This design was run with a modified .lib file in place of the original IHP SG13G2 PDK's. Gate delays, capacitances and power were changed (see the excerpt below), so these are not the results of the original IHP SG13G2. The PDK's .lef, .gds and wire RC files are unchanged.

[src/rtl/memref_stream_drain.sv]
// Drains SIZE words from a 1-cycle-latency memref read port into a valid/ready stream.
// Optional clear-on-read write port enabled by defining MEMREF_DRAIN_CLEAR_EN.
module memref_stream_drain #(
  parameter int WIDTH  = 32,
  parameter int ADDR_W = 8,
  parameter int SIZE   = 4
) (
  input  logic              clk,
  input  logic              rst_n,
  input  logic              tstart,
  output logic              busy,
  output logic              done,
  output logic [ADDR_W-1:0] mem_addr,
  output logic              mem_rd_en,
  input  logic [WIDTH-1:0]  mem_rd_data,
`ifdef MEMREF_DRAIN_CLEAR_EN
  output logic [ADDR_W-1:0] mem_wr_addr,
  output logic              mem_wr_en,
  output logic [WIDTH-1:0]  mem_wr_data,
`endif
  output logic              m_valid,
  input  logic              m_ready,
  output logic [WIDTH-1:0]  m_data,
  output logic              m_last
);

  localparam logic [ADDR_W-1:0] LAST_ADDR = ADDR_W'(SIZE - 1);

  typedef enum logic [1:0] {IDLE, DRAIN, FLUSH} state_t;

  state_t            state, state_nx;
  logic [ADDR_W-1:0] rd_ptr;
  logic [ADDR_W-1:0] addr_q;
  logic [ADDR_W-1:0] inflight_addr;
  logic              inflight;
  logic [WIDTH-1:0]  buf_data [2];
  logic [1:0]        buf_last;
  logic              head, tail;
  logic [1:0]        count;
  logic              pop, push, issue, accept, finish;
  logic [2:0]        level;

  assign pop   = m_valid & m_ready;
  assign push  = inflight;
  // Occupancy the buffer will have once this cycle's pop and in-flight return settle.
  assign level = {1'b0, count} + {2'b0, inflight} - {2'b0, pop};

  always_ff @(posedge clk) begin
    if (!rst_n) state <= IDLE;
    else        state <= state_nx;
  end

  always_comb begin
    state_nx = state;
    issue    = 1'b0;
    accept   = 1'b0;
    finish   = 1'b0;
    case (state)
      IDLE: begin
        if (tstart && !done) begin
          accept   = 1'b1;
          state_nx = DRAIN;
        end
      end
      DRAIN: begin
        if (level < 3'd2) begin
          issue = 1'b1;
          if (rd_ptr == LAST_ADDR) state_nx = FLUSH;
        end
      end
      FLUSH: begin
        if (!inflight && count == 2'd1 && pop) begin
          finish   = 1'b1;
          state_nx = IDLE;
        end
      end
      default: state_nx = IDLE;
    endcase
  end

  always_ff @(posedge clk) begin
    if (!rst_n) begin
      done          <= 1'b0;
      rd_ptr        <= '0;
      addr_q        <= '0;
      inflight_addr <= '0;
      inflight      <= 1'b0;
      buf_last      <= '0;
      head          <= 1'b0;
      tail          <= 1'b0;
      count         <= '0;
      for (int unsigned i = 0; i < 2; i++) buf_data[i] <= '0;
    end else begin
      done     <= finish;
      inflight <= issue;
      if (accept) rd_ptr <= '0;
      if (issue) begin
        inflight_addr <= rd_ptr;
        addr_q        <= rd_ptr;
        if (rd_ptr != LAST_ADDR) rd_ptr <= rd_ptr + 1'b1;
      end
      if (push) begin
        buf_data[tail] <= mem_rd_data;
        buf_last[tail] <= (inflight_addr == LAST_ADDR);
        tail           <= ~tail;
      end
      if (pop) head <= ~head;
      count <= count + {1'b0, push} - {1'b0, pop};
    end
  end

  assign busy      = (state != IDLE);
  assign mem_rd_en = issue;
  assign mem_addr  = issue ? rd_ptr : addr_q;
  assign m_valid   = (count != 2'd0);
  assign m_data    = m_valid ? buf_data[head] : '0;
  assign m_last    = m_valid & buf_last[head];

`ifdef MEMREF_DRAIN_CLEAR_EN
  assign mem_wr_en   = inflight;
  assign mem_wr_addr = inflight_addr;
  assign mem_wr_data = '0;
`endif

endmodule

[config.mk]
export PLATFORM = ihp-sg13g2
export DESIGN_NAME = memref_stream_drain
export DESIGN_NICKNAME = d
export VERILOG_FILES = /design/src/rtl/memref_stream_drain.sv
export SDC_FILE = /design/constraint.sdc
export NUM_CORES = 1
export LEC_CHECK = 0
export BUFFER_PORTS_ARGS = -buffer_cell sg13g2_buf_1
export CELL_PAD_IN_SITES_DETAIL_PLACEMENT = 1
export CELL_PAD_IN_SITES_GLOBAL_PLACEMENT = 1
export CORE_ASPECT_RATIO = 1.75
export CORE_MARGIN = 20
export CORE_UTILIZATION = 49
export DETAILED_ROUTE_END_ITERATION = 8
export LIB_FILES = /design/modified/sg13g2_stdcell_typ_1p20V_25C.lib
export PLACE_DENSITY_LB_ADDON = 0.1
export SYNTH_ARGS = -nofsm -noshare
export SYNTH_HDL_FRONTEND = slang
export SYNTH_SLANG_ARGS = --single-unit
export TNS_END_PERCENT = 20
[constraint.sdc]
create_clock -name clk -period 2.6 [get_ports clk]
set_input_delay 0.13 -clock clk [delete_from_list [all_inputs] [get_ports clk]]
set_output_delay 0.13 -clock clk [all_outputs]
set_load 0.05 [all_outputs]
[ihp-sg13g2_excerpts/config.mk]
# Excerpt of ihp-sg13g2/config.mk
# The design's config.mk overrides what is set with ?=.
export DONT_USE_CELLS += \
sg13g2_lgcp_1 \
sg13g2_sighold \
sg13g2_slgcp_1 \
sg13g2_dfrbp_2
export CORE_MARGIN ?= 17.5
export PLACE_DENSITY ?= 0.65
export MIN_ROUTING_LAYER    ?= Metal2
export MAX_ROUTING_LAYER    ?= Metal5
[ihp-sg13g2_excerpts/tech.lef]
# Excerpt of ihp-sg13g2/lef/sg13g2_tech.lef
LAYER Metal1
  TYPE ROUTING ;
  DIRECTION HORIZONTAL ;
  PITCH 0.42 ;
  WIDTH 0.16 ;
END Metal1
LAYER Metal2
  TYPE ROUTING ;
  DIRECTION VERTICAL ;
  PITCH 0.48 ;
  WIDTH 0.20 ;
END Metal2
LAYER Metal3
  TYPE ROUTING ;
  DIRECTION HORIZONTAL ;
  PITCH 0.42 ;
  WIDTH 0.20 ;
END Metal3
LAYER Metal4
  TYPE ROUTING ;
  DIRECTION VERTICAL ;
  PITCH 0.48 ;
  WIDTH 0.20 ;
END Metal4
LAYER Metal5
  TYPE ROUTING ;
  DIRECTION HORIZONTAL ;
  PITCH 0.42 ;
  WIDTH 0.20 ;
END Metal5
# Excerpt of ihp-sg13g2/lef/sg13g2_stdcell.lef
SITE CoreSite
  CLASS CORE ;
  SIZE 0.48 BY 3.78 ;
END CoreSite
[ihp-sg13g2_excerpts/setRC.tcl]
# Excerpt of ihp-sg13g2/setRC.tcl
# Resistance in kohm and capacitance in pF, per um of wire. Final timing uses extracted values instead.
set_layer_rc -layer Metal2 -resistance 2.53519E-03 -capacitance 1.69121E-04
set_layer_rc -layer Metal3 -resistance 1.54329E-03 -capacitance 1.82832E-04
set_layer_rc -layer Metal4 -resistance 6.31424E-04 -capacitance 1.66454E-04
set_layer_rc -layer Metal5 -resistance 6.84051E-04 -capacitance 8.57431E-05
set_wire_rc -signal -resistance 2.07259E-03 -capacitance 1.73072E-04
set_wire_rc -clock -resistance 2.48603E-03 -capacitance 1.44812E-04
[ihp-sg13g2_excerpts/modified/cells.lib]
/* modified .lib: these are not the original PDK's values */
/* Excerpt of the modified library that the flow read. It holds, for a selection of cell families,
   the type with the most total area after synthesis of run 1. It also covers part of the worst
   setup path after layout of run 1. Some of that path's arcs have their delay table, with only the
   index points near the path's slews and loads. Where several tables fit an arc's edges, the
   slowest sets its delay; tables that set no delay on this path are left out. The other tables are
   samples, cut to their first index points. Everything else is left out. */
/* /design/modified/sg13g2_stdcell_typ_1p20V_25C.lib (modified) */
library (sg13g2_stdcell_typ_1p20V_25C) {
  delay_model : table_lookup;
  capacitive_load_unit (1,pf);
  leakage_power_unit : "1pW";
  time_unit : "1ns";
  voltage_unit : "1V";
  nom_voltage : 1.2;
  power_lut_template (POWER_7x7ds1) {
    variable_1 : input_transition_time;
    variable_2 : total_output_net_capacitance;
  }
  lu_table_template (TIMING_DELAY_7x7ds1) {
    variable_1 : input_net_transition;
    variable_2 : total_output_net_capacitance;
  }
  power_lut_template (passive_POWER_7x1ds1) {
    variable_1 : input_transition_time;
  }
  cell (sg13g2_a21o_1) {
    area : 12.7008;
    pin (X) {
      direction : "output";
      function : "((A1*A2)+B1)";
      timing () {
        related_pin : "A2";
        timing_sense : positive_unate;
        timing_type : combinational;
        when : "!B1";
        cell_rise (TIMING_DELAY_7x7ds1) {
          index_1 ("0.0966, 0.174, 0.3294");
          index_2 ("0.001, 0.0234, 0.039");
          values ( \
            "0.147389, 0.236153, 0.29103", \
            "0.177714, 0.267846, 0.322815", \
            "0.223463, 0.316057, 0.371019" \
          );
        }
      }
    }
    pin (A1) {
      direction : "input";
      capacitance : 0.00277193;
    }
    pin (A2) {
      direction : "input";
      capacitance : 0.00286349;
    }
    pin (B1) {
      direction : "input";
      capacitance : 0.00268426;
    }
  }
  cell (sg13g2_a22oi_1) {
    area : 10.8486;
    cell_leakage_power : 227.739;
    pin (Y) {
      direction : "output";
      function : "!((A1*A2)+(B1*B2))";
      internal_power () {
        related_pin : "B2";
        rise_power (POWER_7x7ds1) {
          index_1 ("0.0186, 0.0966");
          index_2 ("0.001, 0.0234");
          values ( \
            "0.00239442, 0.00262052", \
            "0.0021494, 0.0024113" \
          );
        }
      }
    }
    pin (A1) {
      direction : "input";
      capacitance : 0.00316568;
    }
    pin (A2) {
      direction : "input";
      capacitance : 0.0031576;
    }
    pin (B1) {
      direction : "input";
      capacitance : 0.00309863;
    }
    pin (B2) {
      direction : "input";
      capacitance : 0.0030757;
    }
  }
  cell (sg13g2_and2_1) {
    area : 9.072;
    cell_leakage_power : 145.867;
    pin (X) {
      direction : "output";
      function : "(A*B)";
    }
    pin (A) {
      direction : "input";
      capacitance : 0.00254256;
    }
    pin (B) {
      direction : "input";
      capacitance : 0.00253612;
    }
  }
  cell (sg13g2_and2_2) {
    area : 10.8864;
    pin (X) {
      direction : "output";
      function : "(A*B)";
      timing () {
        related_pin : "B";
        timing_sense : positive_unate;
        timing_type : combinational;
        cell_rise (TIMING_DELAY_7x7ds1) {
          index_1 ("0.0966, 0.174");
          index_2 ("0.0468, 0.078");
          values ( \
            "0.238234, 0.291132", \
            "0.269886, 0.322844" \
          );
        }
      }
    }
    pin (A) {
      direction : "input";
      capacitance : 0.00253864;
    }
    pin (B) {
      direction : "input";
      capacitance : 0.00255322;
    }
  }
  cell (sg13g2_buf_1) {
    area : 7.2576;
    cell_leakage_power : 105.904;
    pin (X) {
      direction : "output";
      function : "A";
      timing () {
        related_pin : "A";
        timing_sense : positive_unate;
        timing_type : combinational;
        cell_fall (TIMING_DELAY_7x7ds1) {
          index_1 ("0.0186, 0.0966");
          index_2 ("0.0234, 0.039, 0.0648");
          values ( \
            "0.121917, 0.161335, 0.22619", \
            "0.160614, 0.200106, 0.265013" \
          );
        }
      }
    }
    pin (A) {
      direction : "input";
      capacitance : 0.00334982;
    }
  }
  cell (sg13g2_dfrbpq_1) {
    area : 48.9888;
    cell_leakage_power : 510.516;
    pin (Q) {
      direction : "output";
      function : "IQ";
      timing () {
        related_pin : "CLK";
        timing_sense : non_unate;
        timing_type : rising_edge;
        cell_fall (TIMING_DELAY_7x7ds1) {
          index_1 ("0.0186, 0.0966");
          index_2 ("0.0234, 0.039, 0.0648");
          values ( \
            "0.236303, 0.275416, 0.339971", \
            "0.278944, 0.318211, 0.382732" \
          );
        }
      }
    }
    pin (CLK) {
      direction : "input";
      capacitance : 0.00396064;
      internal_power () {
        rise_power (passive_POWER_7x1ds1) {
          index_1 ("0.0186, 0.0966, 0.174");
          values ( \
            "0.0127038, 0.0122596, 0.0122899" \
          );
        }
      }
    }
    pin (D) {
      direction : "input";
      capacitance : 0.00203006;
    }
    pin (RESET_B) {
      direction : "input";
      capacitance : 0.00727392;
    }
    ff (IQ,IQN) {
      clear : "RESET_B'";
      clocked_on : "CLK";
      next_state : "D";
    }
  }
  cell (sg13g2_inv_1) {
    area : 5.4432;
    cell_leakage_power : 59.853;
    pin (Y) {
      direction : "output";
      function : "!(A)";
      timing () {
        related_pin : "A";
        timing_sense : negative_unate;
        timing_type : combinational;
        cell_rise (TIMING_DELAY_7x7ds1) {
          index_1 ("0.0186, 0.0966");
          index_2 ("0.001, 0.0234, 0.039");
          values ( \
            "0.0172743, 0.0713134, 0.107635", \
            "0.0334601, 0.106998, 0.144767" \
          );
        }
      }
      internal_power () {
        related_pin : "A";
        rise_power (POWER_7x7ds1) {
          index_1 ("0.0186, 0.0966");
          index_2 ("0.001, 0.0234");
          values ( \
            "0.00122988, 0.00158155", \
            "0.00122952, 0.00138579" \
          );
        }
      }
    }
    pin (A) {
      direction : "input";
      capacitance : 0.00295347;
    }
  }
  cell (sg13g2_mux2_1) {
    area : 18.144;
    cell_leakage_power : 362.118;
    pin (X) {
      direction : "output";
      function : "(!S*A0)+(S*A1)";
      timing () {
        related_pin : "S";
        timing_sense : negative_unate;
        timing_type : combinational;
        when : "(A0 * !A1)";
        cell_fall (TIMING_DELAY_7x7ds1) {
          index_1 ("0.0966, 0.174, 0.3294, 0.6408");
          index_2 ("0.001, 0.0234");
          values ( \
            "0.21327, 0.295116", \
            "0.23965, 0.32135", \
            "0.27749, 0.359306", \
            "0.332837, 0.414683" \
          );
        }
      }
    }
    pin (A0) {
      direction : "input";
      capacitance : 0.00275274;
    }
    pin (A1) {
      direction : "input";
      capacitance : 0.00285576;
    }
    pin (S) {
      direction : "input";
      capacitance : 0.00499981;
    }
  }
  cell (sg13g2_nand2b_1) {
    area : 9.072;
    cell_leakage_power : 106.753;
    pin (Y) {
      direction : "output";
      function : "!(!A_N*B)";
      timing () {
        related_pin : "A_N";
        timing_sense : positive_unate;
        timing_type : combinational;
        cell_rise (TIMING_DELAY_7x7ds1) {
          index_1 ("0.0186, 0.0966, 0.174");
          index_2 ("0.001, 0.0234");
          values ( \
            "0.0442764, 0.0999286", \
            "0.0726249, 0.128762", \
            "0.0905037, 0.147155" \
          );
        }
      }
    }
    pin (A_N) {
      direction : "input";
      capacitance : 0.0027803;
    }
    pin (B) {
      direction : "input";
      capacitance : 0.00375146;
    }
  }
  cell (sg13g2_nor2_1) {
    area : 7.2576;
    cell_leakage_power : 88.7281;
    pin (Y) {
      direction : "output";
      function : "!(A+B)";
      timing () {
        related_pin : "A";
        timing_sense : negative_unate;
        timing_type : combinational;
        cell_rise (TIMING_DELAY_7x7ds1) {
          index_1 ("0.0186, 0.0966");
          index_2 ("0.001, 0.0234");
          values ( \
            "0.0608245, 0.25073", \
            "0.0951354, 0.295858" \
          );
        }
      }
    }
    pin (A) {
      direction : "input";
      capacitance : 0.00410492;
    }
    pin (B) {
      direction : "input";
      capacitance : 0.00394073;
    }
  }
  cell (sg13g2_o21ai_1) {
    area : 9.072;
    cell_leakage_power : 146.902;
    pin (Y) {
      direction : "output";
      function : "!((A1+A2)*B1)";
      timing () {
        related_pin : "A1";
        timing_sense : negative_unate;
        timing_type : combinational;
        cell_rise (TIMING_DELAY_7x7ds1) {
          index_1 ("0.0966, 0.174, 0.3294");
          index_2 ("0.001, 0.0234");
          values ( \
            "0.121092, 0.325161", \
            "0.144633, 0.360382", \
            "0.178029, 0.424842" \
          );
        }
      }
    }
    pin (A1) {
      direction : "input";
      capacitance : 0.003911;
    }
    pin (A2) {
      direction : "input";
      capacitance : 0.0038751;
    }
    pin (B1) {
      direction : "input";
      capacitance : 0.00372317;
    }
  }
  cell (sg13g2_or2_1) {
    area : 9.072;
    cell_leakage_power : 108.001;
    pin (X) {
      direction : "output";
      function : "(A+B)";
      timing () {
        related_pin : "A";
        timing_sense : positive_unate;
        timing_type : combinational;
        cell_rise (TIMING_DELAY_7x7ds1) {
          index_1 ("0.0186, 0.0966, 0.174");
          index_2 ("0.001, 0.0234");
          values ( \
            "0.0755314, 0.163937", \
            "0.125331, 0.214438", \
            "0.157446, 0.247718" \
          );
        }
      }
    }
    pin (A) {
      direction : "input";
      capacitance : 0.00306125;
    }
    pin (B) {
      direction : "input";
      capacitance : 0.00284843;
    }
  }
  cell (sg13g2_tiehi) {
    area : 7.2576;
    cell_leakage_power : 55.7435;
    pin (L_HI) {
      direction : "output";
      function : "1";
    }
  }
  cell (sg13g2_xor2_1) {
    area : 14.5152;
    cell_leakage_power : 247.655;
    pin (X) {
      direction : "output";
      function : "(A^B)";
      timing () {
        related_pin : "A";
        timing_sense : non_unate;
        timing_type : combinational;
        cell_rise (TIMING_DELAY_7x7ds1) {
          index_1 ("0.0186, 0.0966, 0.174");
          index_2 ("0.001, 0.0234, 0.039");
          values ( \
            "0.0728205, 0.236427, 0.348481", \
            "0.108301, 0.277471, 0.389889", \
            "0.130014, 0.312021, 0.425381" \
          );
        }
      }
    }
    pin (A) {
      direction : "input";
      capacitance : 0.00591763;
    }
    pin (B) {
      direction : "input";
      capacitance : 0.00528968;
    }
  }
}
(results with the modified .lib)
Word-level counts from Yosys, hierarchy flattened. Memory sizes are Yosys's and may differ from the RTL's. A register that Yosys moved wholly into a read port is not among the register bits. Index checks and enable logic that the tools add are counted. W data, S select, Z words.

Input port bits: 36. Bits in registers: 34. ROM bits: 0. RAM bits: 64. Output and inout port bits: 45. Memories kept: 1. Logic and storage cells: 75. Latch bits: 0.

$lt $le $gt $ge: 4. Divide/modulo/power cells: 0. Bitwise operators: 4. Equal/unequal tests: 10. Mux-type cells: 29. Reductions and logical operators: 12. Multipliers: 0. Shifts and indexed selects: 0. Add/sub/neg operators: 5.

Memories: buf_data (depth 2, bits a word 32, rd ports 1, clocked after memory_dff 1, wr ports 2, line 36) `logic [WIDTH-1:0] buf_data [2];`.

Operators by type and width (number): $mux W32 (2); $mux W8 (4); $reduce_or A32 Y1 (1); $eq A8 B2 Y1 const B (2); $mux W1 (16); $add A8 B1 Y8 const B (1); $mux W2 (4); $ne A2 B2 Y1 const B (4); $ne A8 B2 Y1 const B (1); $pmux W2 S3 (1); $eq A2 B1 Y1 const B (2); $logic_and A1 B1 Y1 (4); $lt A1 B2 Y1 const B (2); $reduce_and A4 Y1 (1); $reduce_bool A2 Y1 (2); $add A2 B1 Y3 (1); $lt A3 B2 Y1 const B (1); $sub A3 B1 Y3 (1); $add A2 B1 Y2 (1); $and A1 B1 Y1 (2); $bwmux W2 (1); $eq A2 B2 Y1 const B (1); $logic_not A1 Y1 (2); $logic_not A2 Y1 (1); other kinds (5) (6).

Depth between registers and ports, before layout. Gate-level depths: netlist of run 1.

Depth in word-level cells: 7. Mapped depth: 8. Gate-level depth less buffers: 5.

Least setup slack after synthesis of run 1. OpenSTA, ideal clock, no wires.

Kind: register to register. Start: reg inflight. End: reg addr_q[0]. Slack: 0.975 ns. Library setup time: 0.137 ns. Clock period less this slack: 1.625 ns. Cell stages (with the launch flop): 9. Path buffers: 3. Data arrival time: 1.488 ns. Data required time: 2.463 ns. Cells stage by stage: dfrbpq_1 -> o21ai_1 -> a21o_1 -> buf_4 -> and2_2 -> buf_8 -> buf_16 -> mux2_1 -> and2_1.

Word-level cells in the longest chain between the ends: 6.

Ends and longest elaborated chain: start: declaration (line 35) `logic inflight;`; start signal: assignment (line 95) `inflight <= issue;`; $add A2 B1 Y3 (line 46) `assign level = {1'b0, count} + {2'b0, inflight} - {2'b0, pop};`; $sub A3 B1 Y3 (line 46); $lt A3 B2 Y1 (line 66) `if (level < 3'd2) begin`; $mux W1 (line 66); $mux W1 (line 58) `case (state)`; $mux W8; named net mem_addr[0] (line 13) `output logic [ADDR_W-1:0] mem_addr,`; end signal: assignment (line 99) `addr_q <= rd_ptr;`; end: declaration (line 33) `logic [ADDR_W-1:0] addr_q;`.

The timed path passes the listed nets, and every way through them passes these cells. A chain may end at the register's enable or synchronous reset.

Worst setup path in the final report of run 1.
Start: reg inflight. End: out mem_addr[3].

Word-level cells in the longest chain between the ends: 6.

Ends and longest elaborated chain (line): $add A2 B1 Y3 (46); $sub A3 B1 Y3 (46); $lt A3 B2 Y1 (66); $mux W1 (66); $mux W1 (58); $mux W8; end: declaration (13).

No other way between the ends.

Use of the excerpt's cells after synthesis of run 1.
Cells by type: dfrbpq_1 (number 99, total area 4849.9 sq um); a22oi_1 (number 67, total area 726.9 sq um); inv_1 (number 73, total area 397.4 sq um); nand2b_1 (number 36, total area 326.6 sq um); mux2_1 (number 17, total area 308.4 sq um); buf_1 (number 28, total area 203.2 sq um); and2_1 (number 21, total area 190.5 sq um); nor2_1 (number 11, total area 79.8 sq um); o21ai_1 (number 8, total area 72.6 sq um); xor2_1 (number 2, total area 29.0 sq um); a21o_1 (number 1, total area 12.7 sq um); and2_2 (number 1, total area 10.9 sq um); or2_1 (number 1, total area 9.1 sq um); tiehi (number 1, total area 7.3 sq um); types not in the excerpt (15) (number 117, total area 1132.2 sq um); total (number 483, total area 8356.4 sq um).

Slew, load and delay along the final worst setup path of run 1. Extracted parasitics: loads include the wires, and delays are computed at the effective capacitance, not at the whole load.

Kind: register to output. Clock arrival at the launching flip-flop: 0.4111 ns.

Arc by arc: dfrbpq_1 (timing arc CLK to Q, transitions rise to fall, input wire delay 0.0000 ns, input slew 0.0402 ns, fanout 7, load capacitance 0.0310 pF, arc delay 0.2670 ns); o21ai_1 (timing arc A1 to Y, transitions fall to rise, input wire delay 0.0003 ns, input slew 0.1137 ns, fanout 1, load capacitance 0.0046 pF, arc delay 0.1595 ns); a21o_1 (timing arc A2 to X, transitions rise to rise, input wire delay 0.0000 ns, input slew 0.1154 ns, fanout 7, load capacitance 0.0296 pF, arc delay 0.2655 ns); and2_2 (timing arc B to X, transitions rise to rise, input wire delay 0.0005 ns, input slew 0.1611 ns, fanout 8, load capacitance 0.0549 pF, arc delay 0.2772 ns); buf_1 (timing arc A to X, transitions rise to rise, input wire delay 0.0019 ns, input slew 0.1477 ns, fanout 8, load capacitance 0.0473 pF, arc delay 0.2598 ns); mux2_1 (timing arc S to X, transitions rise to fall, input wire delay 0.0006 ns, input slew 0.2232 ns, fanout 2, load capacitance 0.0098 pF, arc delay 0.2838 ns); buf_1 (timing arc A to X, transitions fall to fall, input wire delay 0.0002 ns, input slew 0.0693 ns, fanout 1, load capacitance 0.0543 pF, arc delay 0.2242 ns).

Data arrival time: 2.1527 ns. Data required time: 2.4700 ns. Slack: 0.3173 ns.

(results with the modified .lib)
==> results list, run 1 <==
- Maximum capacitance violations: 0
* Pin count of the biggest net entering global routing: 17
- The final hold violation count came to 0.
- Slowest-stage cell, CP: and2_2
* Crit-path max cell delay: 0.28 ns
- Worst slack at placement: 0.7314 ns
* Critical Path End Type: output pin
- Clock buffer count from CTS: 17
* IO buf count: 80
- Counting along the longest clock path gives a buffer depth of 2.
- Setup violations remaining at the end of the flow were counted as 0.
- Post-Route Hold Slack: 0.03752 ns
* Startpoint type of the worst setup path: flip-flop
- The tightest min-delay check is of the primary input to flip-flop type.
- Power density over cell area: 376.6 mW/mm²
* Clock-pin slew reported for the worst setup and hold paths after clock tree synthesis: 0.04 ns
- Metal3 wire len: 6.844 mm
- Routed vias/inst: 5.547
- Number of fill cells: 1100
- Unrepaired setup endpoints after global routing: false
- Largest fanout on the critical path: 8
- CTS resizes: 0
- Number of primary I/O pins: 81
- First-pass GRT wire length: 29.17 mm
- The routed design could run at a clock period as short as 2.283 ns.
- Metal4 Routed Length: 624 µm
* Tap cell count: 0
- The die covers 0.02952 mm².
- The floorplan has 45 rows.
- Clock tree from TritonCTS: built
- The H-tree was split into 4 levels.
* Leading cell type in the layout, fill and taps excluded: buf_1
- CP Capture Point: mem_addr[3]
- Total Neg Setup Slack: 0 ns
- In this run the horizontal extent of the chip is 138.7 µm.
- For this run, the top clock speed supported by timing is 0.4381 GHz.
* Initial standard-cell utilization of the core: 49.94%
- Via total after detailed routing: 4049
* Syn Inst Count: 483
- Drt pass-1 iters: 4
* Commonest non-fill, non-tap cells in the layout: buf_1 (119), dfrbpq_1 (99), tiehi (99)
* Max VDD drop: 7.398 mV
* Nets@finish: 755
- Critical Path RT: 2.47 ns
* Number of sinks handled by clock tree synthesis: 99
- From bottom edge to top edge, the die measures 212.8 µm.
- In this run, synthesis produced a sequential element count of 99.
* Fraction of layout cells with a size suffix above 1: 4.658%
* Distinct cell type count after synthesis: 29
* Max transition margin: 80.29%
- The detailed router finished its first iteration with 244 violations.
* Post-DR wirelength/cell: 25.37 µm
- Residual DRC: 0
* Launching point of the worst reg2reg path: inflight$_SDFF_PN0_
- Final routed wirelength across all metal layers: 18.52 mm
- Final RePlAce weighted congestion: 0.5311
- The number of antenna violations at the first check in global routing is 0.
* Worst path most repeated cell: buf_1
* Count of antenna-violating nets left after detailed routing: 0
- Clock Skews: 0.01158 ns
- The number of max-fanout violations in the final report is 1.
* Static leakage: 0.3397 µW
- Setup ws final: 0.3173 ns
* Area taken by flip-flops and latches: 0.004850 mm²
- HPWL after detailed placement: 13.88 mm
* Worst path arrival time: 2.15 ns
- The critical path starts at inflight$_SDFF_PN0_.
- Crit path cell chain: o21ai_1 -> a21o_1 -> and2_2 -> buf_1 -> mux2_1 -> buf_1
* R2R setup slack: 0.85 ns
- Final period utilization: 87.80%
- Metal2 WL: 11.05 mm
- Post-Synthesis Mean Instance Area: 17.31 µm²
* Core outline area: 0.01674 mm²
- After synthesis, flip-flops and latches occupy 58.04% of the total area.
* Failing checks: max-fanout violations
* CTS Hold Bufs: 32
- Tightest Pin Transition: 0.4942 ns
- For this run the aggregate overflow at the end of global routing stands at 0.
- Final Max Slew Viols: 0
- In the global route stage, overall resource usage came out at 8.940%.
- The root buffer cell chosen for the clock tree is buf_8.
- Outcome: finished with violations
- The via count of the first global-routing pass was 4198.
* Number of antenna diodes: 0
- Synth Warn #: 1
* Capture instance of the worst register-to-register path: addr_q[4]$_SDFF_PN0_
- Synth-to-Final Area Change: 31.50%
- Post-CTS setup-driven buffer insertion count: 0
- In the final layout, the multi-input gates occupy 0.002772 mm².
* Worst Hold Launch: m_ready
* Insertion delay to the later sink of the worst-skew pair: 0.42 ns
- The worst register-to-register path has a depth of 6.
- The cell area that synthesis handed to floorplanning was 0.008359 mm².
- Critical path class: flip-flop to output pin
[worst min path at each step]
stage                                         end  cells past startpoint
finish                            done$_SDFF_PN0_                      3
CTS                               done$_SDFF_PN0_                      3
global placement    buf_data[1][10]$_SDFFCE_PN0P_                      3
global route                      done$_SDFF_PN0_                      3
detailed placement  buf_data[1][17]$_SDFFCE_PN0P_                      3
floorplan            buf_data[0][0]$_SDFFCE_PN0P_                      2
[logic make-up (layout without fill, tap and decap cells)]
logic type,Yosys count,after routing,share of synthesized area [%]
AND/OR/NAND/NOR,143,143,14.98
AO/OA/AOI/OAI,115,115,13.95
other,1,99,0.08685
flip-flops,99,99,58.04
XOR/XNOR,3,3,0.5211
multiplexers,17,17,3.691
buffers and inverters,105,254,8.728
[cell usage after synthesis]
| cell | n | share of area [%] |
|---|---|---|
| a21o_1 | 1 | 0.15 |
| a21oi_1 | 39 | 4.2 |
| a22oi_1 | 67 | 8.7 |
| and2_1 | 21 | 2.3 |
| and2_2 | 1 | 0.13 |
| and3_1 | 4 | 0.61 |
| and4_1 | 2 | 0.35 |
| buf_1 | 28 | 2.4 |
| buf_16 | 2 | 1.1 |
| buf_4 | 1 | 0.17 |
| buf_8 | 1 | 0.28 |
| dfrbpq_1 | 99 | 58 |
| inv_1 | 73 | 4.8 |
| mux2_1 | 17 | 3.7 |
| nand2_1 | 44 | 3.8 |
| nand2b_1 | 36 | 3.9 |
| nand3_1 | 5 | 0.54 |
| nand4_1 | 4 | 0.52 |
| nor2_1 | 11 | 0.96 |
| nor2b_1 | 7 | 0.76 |
| nor2b_2 | 2 | 0.30 |
| nor3_1 | 1 | 0.11 |
| nor3_2 | 1 | 0.20 |
| nor4_1 | 3 | 0.39 |
| o21ai_1 | 8 | 0.87 |
| or2_1 | 1 | 0.11 |
| tiehi | 1 | 0.087 |
| xnor2_1 | 1 | 0.17 |
| xor2_1 | 2 | 0.35 |
[layout make-up]
cell class,instances,area share (%)
clock buffers,30,7.890
inverters,73,3.615
multi-input cells,278,25.22
flip-flops and latches,99,44.12
tie cells,99,6.537
repair buffers,151,12.61
[state kept, by name, summed over array words and instances, names as in the netlist, named ones only]
signal	flops
buf_data	64
addr_q	8
inflight_addr	8
rd_ptr	8
buf_last	2
count	2
state	2
done	1
head	1
inflight	1
tail	1
[worst max-delay path: cells and delay by family, from the launching register on]
kind,cells,cell delay [ns]
mux,1,0.28
flops,1,0.27
compound gates,2,0.43
simple gates,1,0.28
buf+inv,2,0.48
[stage by stage]
stage	total power, µW	cell area [µm²]	utilization (%)	std cells
after floorplan	2581	9070	-	581
after global placement	2621	9602	57.37	668
after detailed placement	2626	9602	57.37	668
after CTS	4154	10990	65.67	730
after global routing	4234	10990	65.67	730
final	4140	10990	65.67	730
[power by group]
| group | internal (µW) | switching, µW |
|---|---|---|
| clock network | 903 | 608 |
| registers | 2410 | 17.8 |
| logic | 72.2 | 125 |
[routing by layer]
metal   GRT usage [%]  vias to the layer above  share of wire (%)
Metal4         0.1749                        0                3.4
Metal1              -                     2076                  -
Metal5              0                        -                  0
Metal2          26.53                     1877                 60
Metal3          11.14                       96                 37
Power figures use the tool's default switching activity.
==> inputs of run 2 (changes only) <==
Settings changed: PLACE_DENSITY from default to 0.95, PLACE_DENSITY_LB_ADDON 0.1 to default, SKIP_CTS_REPAIR_TIMING from default to 1.
Clock period 2.6 ns to 2.72 ns, I/O delays scaled along.
(results with the modified .lib)
==> run 2 against run 1 <==
Against the previous run:
- the run ends with negative hold slack, max-fanout violations unresolved
- worst hold slack got worse by 0.070 ns
- utilization decreased by 0.18 points
- power decreased by 3.1%
- largest power group unchanged
- count of clock-buffer cells in the layout unchanged
- sequential share of layout area increased by 0.12 points
==> results list, run 2 (synthesis results as in run 1) <==
- STA classifies the critical path startpoint as a flip-flop.
- The final net count was 752 (-0.40%).
- IO buf count: 80 (unchanged)
* Worst path arrival time: 2.16 ns (about the same)
- Static timing analysis puts the maximum clock frequency at 0.4359 GHz.
* First-pass GRT wire length: 30.48 mm (+4.5%)
- Maximum capacitance violations: 0 (unchanged)
* Tightest Pin Transition: 0.5425 ns (+0.04831 ns)
- The via count of the first global-routing pass is 4170 (-0.67%).
* Final period utilization: 84.34%
- In this run the critical register-to-register path is launched from inflight$_SDFF_PN0_.
* Max VDD drop: 3.416 mV (-54%)
* Final Max Slew Viols: 0 (unchanged)
- Initial antenna violation count: 0 (unchanged)
- Clock tree from TritonCTS: built
- Initial standard-cell utilization of the core: 49.94% (unchanged)
- The number of max-fanout violations in the final report is 1 (unchanged).
- In this run the most critical hold path is launched from mem_rd_data[14].
- Endpoint of the worst hold-timing path: buf_data[1][14]$_SDFFCE_PN0P_
- The worst setup path is of the flip-flop to output pin kind.
* Final routed wirelength across all metal layers: 23.03 mm (+24%)
- The number of CTS-inserted buffers was 17 (unchanged).
- Capture instance of the worst register-to-register path: rd_ptr[3]$_SDFF_PN0_
* Post-DR wirelength/cell: 31.68 µm (+25%)
* Clock-pin slew reported for the worst setup and hold paths after clock tree synthesis: 0.04 ns (about the same)
* Insertion delay to the later sink of the worst-skew pair: 0.42 ns (about the same)
- Critical Path RT: 2.58 ns (+0.11 ns)
* Clk Tree Root Cell: buf_8
- Logic depth of the worst register-to-register path: 6 (unchanged)
* # H-tree levels: 4 (unchanged)
- The run finished, with violations left.
- By instance count, the cell type seen most on the critical path is buf_1.
- The post-route core utilization is 65.49% (-0.18 points).
- Routed vias/inst: 6.007 (+8.3%)
- The final setup skew came to 0.005905 ns (-0.005670 ns).
* Violation count after the first detailed-route iteration: 331 (+36%)
- The post-detailed-placement half-perimeter wirelength came to 14.16 mm (+2.0%).
* Flip-flop count of the largest register, all copies and words added: 64 (unchanged)
- The number of tap cells added at floorplan was 0 (unchanged).
* Max transition margin: 78.36% (-1.9 points)
- Setup repair after global routing left no endpoint under its margin.
- Number of buffers between clock root and the deepest sink: 2 (unchanged)
- Via total after detailed routing: 4367 (+7.9%)
* Crit-path max cell delay: 0.29 ns (about the same)
* R2R setup slack: 0.94 ns (+0.09 ns)
- The count of TritonRoute iterations in the first routing pass was 4 (unchanged).
- From synthesis to final layout, the design area changed by 31.13%.
- The count of nets left with antenna violations after detail routing was 0 (unchanged).
- Standard-cell row count: 45 (unchanged)
- The floorplan die area came to 0.02952 mm² (unchanged).
* Largest fanout on the critical path: 8 (unchanged)
* Failing checks: negative hold slack, max-fanout violations
* Critical Path End Type: output pin
* Slowest-stage cell, CP: a21o_1
* Vertical die dimension: 212.8 µm (unchanged)
- The pin count of the biggest net entering global routing was 17 (unchanged).
* Number of primary I/O pins: 81 (unchanged)
- HP Class: primary input to flip-flop
- The power density over cell area is 366.0 mW/mm² (-2.8%).
- Leaving out fill and tap cells, the most frequent cell in the layout is buf_1.
* Number of sinks handled by clock tree synthesis: 99 (unchanged)
* Overflow left after global routing: 0 (unchanged)
* Final RePlAce weighted congestion: 0.5168 (-2.7%)
* Commonest non-fill, non-tap cells in the layout: buf_1 (117), dfrbpq_1 (99), tiehi (99)
- The post-placement cell count is 666 (-0.30%).
- After layout, the minimum clock period comes to 2.294 ns.
* Most flop-heavy register: buf_data
- Worst hold path depth: 3 (unchanged)
* Post-Route Hold Slack: -0.03283 ns (-0.07035 ns)
- The total of endpoints with negative setup slack in the final report came to 0 (unchanged).
- The antenna diode instance count was 0 (unchanged).
- Static leakage: 0.3372 µW (-0.73%)
- Fraction of layout cells with a size suffix above 1: 4.677% (+0.019 points)
* Core outline area: 0.01674 mm² (unchanged)
- Total Neg Setup Slack: 0 ns (unchanged)
- GRT Overall Usage: 9.366% (+0.43 points)
- Non-filler instance count after layout: 727 (-0.41%)
- Hold violation total from the final report: 2 (+2)
- The number of remaining DRC errors came to 0 (unchanged).
- The horizontal die dimension came to 138.7 µm (unchanged).
* Crit path cell chain: o21ai_1 -> a21o_1 -> and2_2 -> buf_1 -> mux2_1 -> buf_1
- The total power was 4011 µW (-3.1%).
==> run 2: cell types whose count changed in the layout (fill, tap and decap cells not counted), sizes merged <==
cell / previous run / this run
buf: 149 / 147
dlygate4sd3: 32 / 31
==> run 2: how the worst max path moves through the flow <==
stage | from | endpoint | slack (ns) | cells after the start
4_1_cts | inflight$_SDFF_PN0_ | mem_addr[5] | 0.42 | 6
5_1_grt | inflight$_SDFF_PN0_ | mem_addr[5] | 0.29 | 6
2_1_floorplan | inflight$_SDFF_PN0_ | addr_q[0]$_SDFF_PN0_ | 1.09 | 8
3_5_place_dp | inflight$_SDFF_PN0_ | mem_addr[5] | 0.89 | 6
6_report | inflight$_SDFF_PN0_ | mem_addr[1] | 0.43 | 6
3_3_place_gp | rst_n | buf_data[1][3]$_SDFFCE_PN0P_ | 0.97 | 7
==> run 2: area by class of cell <==
class                      instances  area, µm²
fill                            1113       5777
sequential                        99       4850
multi-input combinational        278       2772
timing repair buffer             148       1355
clock buffer                      30      867.3
tie                               99      718.5
inverter                          73      397.4
==> run 2: per-layer routing <==
metal | wire length [µm] | GRT usage, % | vias to the layer above
Metal4 | 1427 | 0.2226 | 0
Metal2 | 13650 | 28.43 | 2114
Metal3 | 7959 | 11.18 | 185
Metal1 | - | - | 2068
Metal5 | 0 | 0 | -
==> run 2: power breakdown <==
part | internal [µW] | switching, µW
Combinational | 68.3 | 133
Sequential | 2310 | 19.2
Clock | 863 | 621
Total | 3240 | 773
==> run 2: worst max-delay path, delay by kind of cell, from the launching register on <==
family                 cells  cell delay (ns)
AND/OR/NAND/NOR            1             0.23
flip-flops                 1             0.27
buffers and inverters      2             0.47
multiplexers               1             0.29
AO/OA/AOI/OAI              2             0.48
==> run 2: per-stage QoR <==
step | setup slack (ns) | cell area (µm²)
after floorplan | 1.095 | 9070
after global placement | 0.9674 | 9587
after detailed placement | 0.8889 | 9587
after CTS | 0.4158 | 10450
after global routing | 0.2882 | 10960
final | 0.4260 | 10960
==> inputs of run 3 (changes only) <==
Settings changed: CORE_UTILIZATION 49 to 41, PLACE_DENSITY 0.95 to 0.89.
Clock period 2.72 ns to 2.1 ns, I/O delays scaled along.
(results with the modified .lib)
==> run 3 against run 2 <==
Against the previous run:
- the flow finishes with violations (max-fanout violations)
- sequential share of layout area shrank 0.67 points
- power rose by 29%
- combinational power grew 29%
- non-clock buffer count grew 11
- critical path depth unchanged
- flip-flop and latch count did not move
- clock power is 28% higher
- first-iteration DRC count is 53% lower
- setup slack worse by 0.32 ns
- largest cell class unchanged
- largest power group unchanged
- highest routed layer unchanged
==> results list, run 3 (synthesis results as in run 1) <==
- The flow ran to the end, but the final reports show violations.
- Failing checks: max-fanout violations
- Drt pass-1 iters: 4 (unchanged)
- The routability-driven placement congestion ratio is 0.5157 (-0.21%).
- The number of tap cells added at floorplan was 0 (unchanged).
* Initial standard-cell utilization of the core: 41.97% (-8.0 points)
- The min-delay analysis places its worst path in the category primary input to flip-flop.
* Startpoint type of the worst setup path: flip-flop
* Worst Hold Launch: m_ready
- GRT Overall Usage: 7.561% (-1.8 points)
- The floorplan row count came to 49 (+8.9%).
* Clk Tree Root Cell: buf_8
- The maximum root-to-sink buffer count came to 2 (unchanged).
- # H-tree levels: 4 (unchanged)
* Unrepaired setup endpoints after global routing: true
* Via total after detailed routing: 4068 (-6.8%)
* Violation count after the first detailed-route iteration: 156 (-53%)
- The setup path with the least slack is of type flip-flop to output pin.
* Overflow left after global routing: 0 (unchanged)
* Cell count after placement: 672 (+0.90%)
- The via count of the first global-routing pass was 4065 (-2.5%).
* Count of endpoints failing setup in the final report: 0 (unchanged)
- Final Max Slew Viols: 0 (unchanged)
* Launching point of the worst reg2reg path: count[0]$_SDFF_PN0_
* Max transition margin: 78.39% (about the same)
- Residual DRC: 0 (unchanged)
* Number of antenna diodes: 0 (unchanged)
* Vertical die dimension: 228.9 µm (+7.6%)
- Counting flops per register, the top entry is buf_data.
* Critical Path RT: 2.00 ns (-0.58 ns)
* Count of antenna-violating nets left after detailed routing: 0 (unchanged)
- Pin count of the biggest net entering global routing: 17 (unchanged)
* Clock period minus worst slack: 1.991 ns
- Hold violation total from the final report: 0 (-2)
- Timing would allow up to 0.5021 GHz.
* Clock Skews: 0.007655 ns (+0.001749 ns)
- Fraction of layout cells with a size suffix above 1: 6.775% (+2.1 points)
* Max VDD drop: 5.140 mV (+50%)
* Number of primary I/O pins: 81 (unchanged)
* Worst path arrival time: 1.89 ns (-0.27 ns)
* Clock-pin slew reported for the worst setup and hold paths after clock tree synthesis: 0.04 ns (about the same)
- Number of sinks handled by clock tree synthesis: 99 (unchanged)
* Width of the die: 147.9 µm (+6.6%)
* Insertion delay to the later sink of the worst-skew pair: 0.42 ns (about the same)
* Largest fanout on the critical path: 8 (unchanged)
* Final period utilization: 94.83%
- The area of the placeable core was 0.01991 mm² (+19%).
- Commonest non-fill, non-tap cells in the layout: buf_1 (112), dfrbpq_1 (99), tiehi (99)
- The number of port buffers came to 80 (unchanged).
* Maximum capacitance violations: 0 (unchanged)
* Final core utilization: 55.89% (-9.6 points)
- Nets@finish: 763 (+1.5%)
- TritonCTS built the clock tree.
- Flip-flop count of the largest register, all copies and words added: 64 (unchanged)
- Critical Path End Type: output pin
- The final routed wirelength across all metal layers came to 19.38 mm (-16%).
- Leading cell type in the layout, fill and taps excluded: buf_1
- HPWL after detailed placement: 13.56 mm (-4.2%)
* First-pass GRT wire length: 28.04 mm (-8.0%)
* Power density over cell area: 463.2 mW/mm² (+27%)
- The number of max-fanout violations in the final report was 1 (unchanged).
- Tightest Pin Transition: 0.5418 ns (-0.0007114 ns)
- The static leakage power came to 0.5192 µW (+54%).
- Synth-to-Final Area Change: 33.14%
- Post-DR wirelength/cell: 26.26 µm (-17%)
- Launching instance or port of the critical path: count[0]$_SDFF_PN0_
- Initial antenna violation count: 0 (unchanged)
- The number of CTS-inserted buffers was 17 (unchanged).
- Non-filler instance count after layout: 738 (+1.5%)
* Routed vias/inst: 5.512 (-8.2%)
- The total negative setup slack was 0 ns (unchanged).
* Floorplan die area: 0.03386 mm² (+15%)
run 3: where the power goes:
part / switching, µW / internal (µW)
clock: 768 / 1120
sequential: 21.6 / 2990
combinational: 162 / 97.0
run 3: path summary, 6_finish.rpt:
kind	to	slack (ns)	cells past startpoint
max	mem_addr[4]	0.11	6
min	done$_SDFF_PN0_	0.01	3
max reg2reg	inflight_addr[7]$_SDFFE_PN0P_	0.44	7
min reg2reg	buf_data[0][23]$_SDFFCE_PN0P_	0.37	2
run 3: layer usage:
| metal | vias to the layer above | wire length [µm] | global-route usage, % |
|---|---|---|---|
| Metal2 | 1919 | 11720 | 21.84 |
| Metal1 | 2083 | - | - |
| Metal5 | - | 0 | 0 |
| Metal3 | 66 | 7169 | 9.839 |
| Metal4 | 0 | 492 | 0.1245 |
run 3: cell type report:
class                      instances  area (µm²)
multi-input combinational        278        2778
tie                               99       718.5
inverter                          73       397.4
timing repair buffer             159        1519
clock buffer                      30       867.3
fill                            1360        8785
sequential                        99        4850
run 3: critical path, stage by stage, from the launching register on:
cell and delay [ns]:
dfrbpq_1 0.27, o21ai_1 0.17, a21o_2 0.22, and2_2 0.22, buf_4 0.19, mux2_1 0.23
buf_2 0.17
run 3: through the flow:
stage	hold slack [ns]	instance area, µm²	worst slack, ns	power [µW]
after CTS	-0.1216	10540	-0.1695	5128
after global placement	0.3211	9669	0.3897	3248
final	0.01105	11130	0.1085	5155
after detailed placement	0.3303	9669	0.2968	3258
after global routing	0.01295	11130	-0.02166	5284
after floorplan	0.2326	9070	0.4748	3195
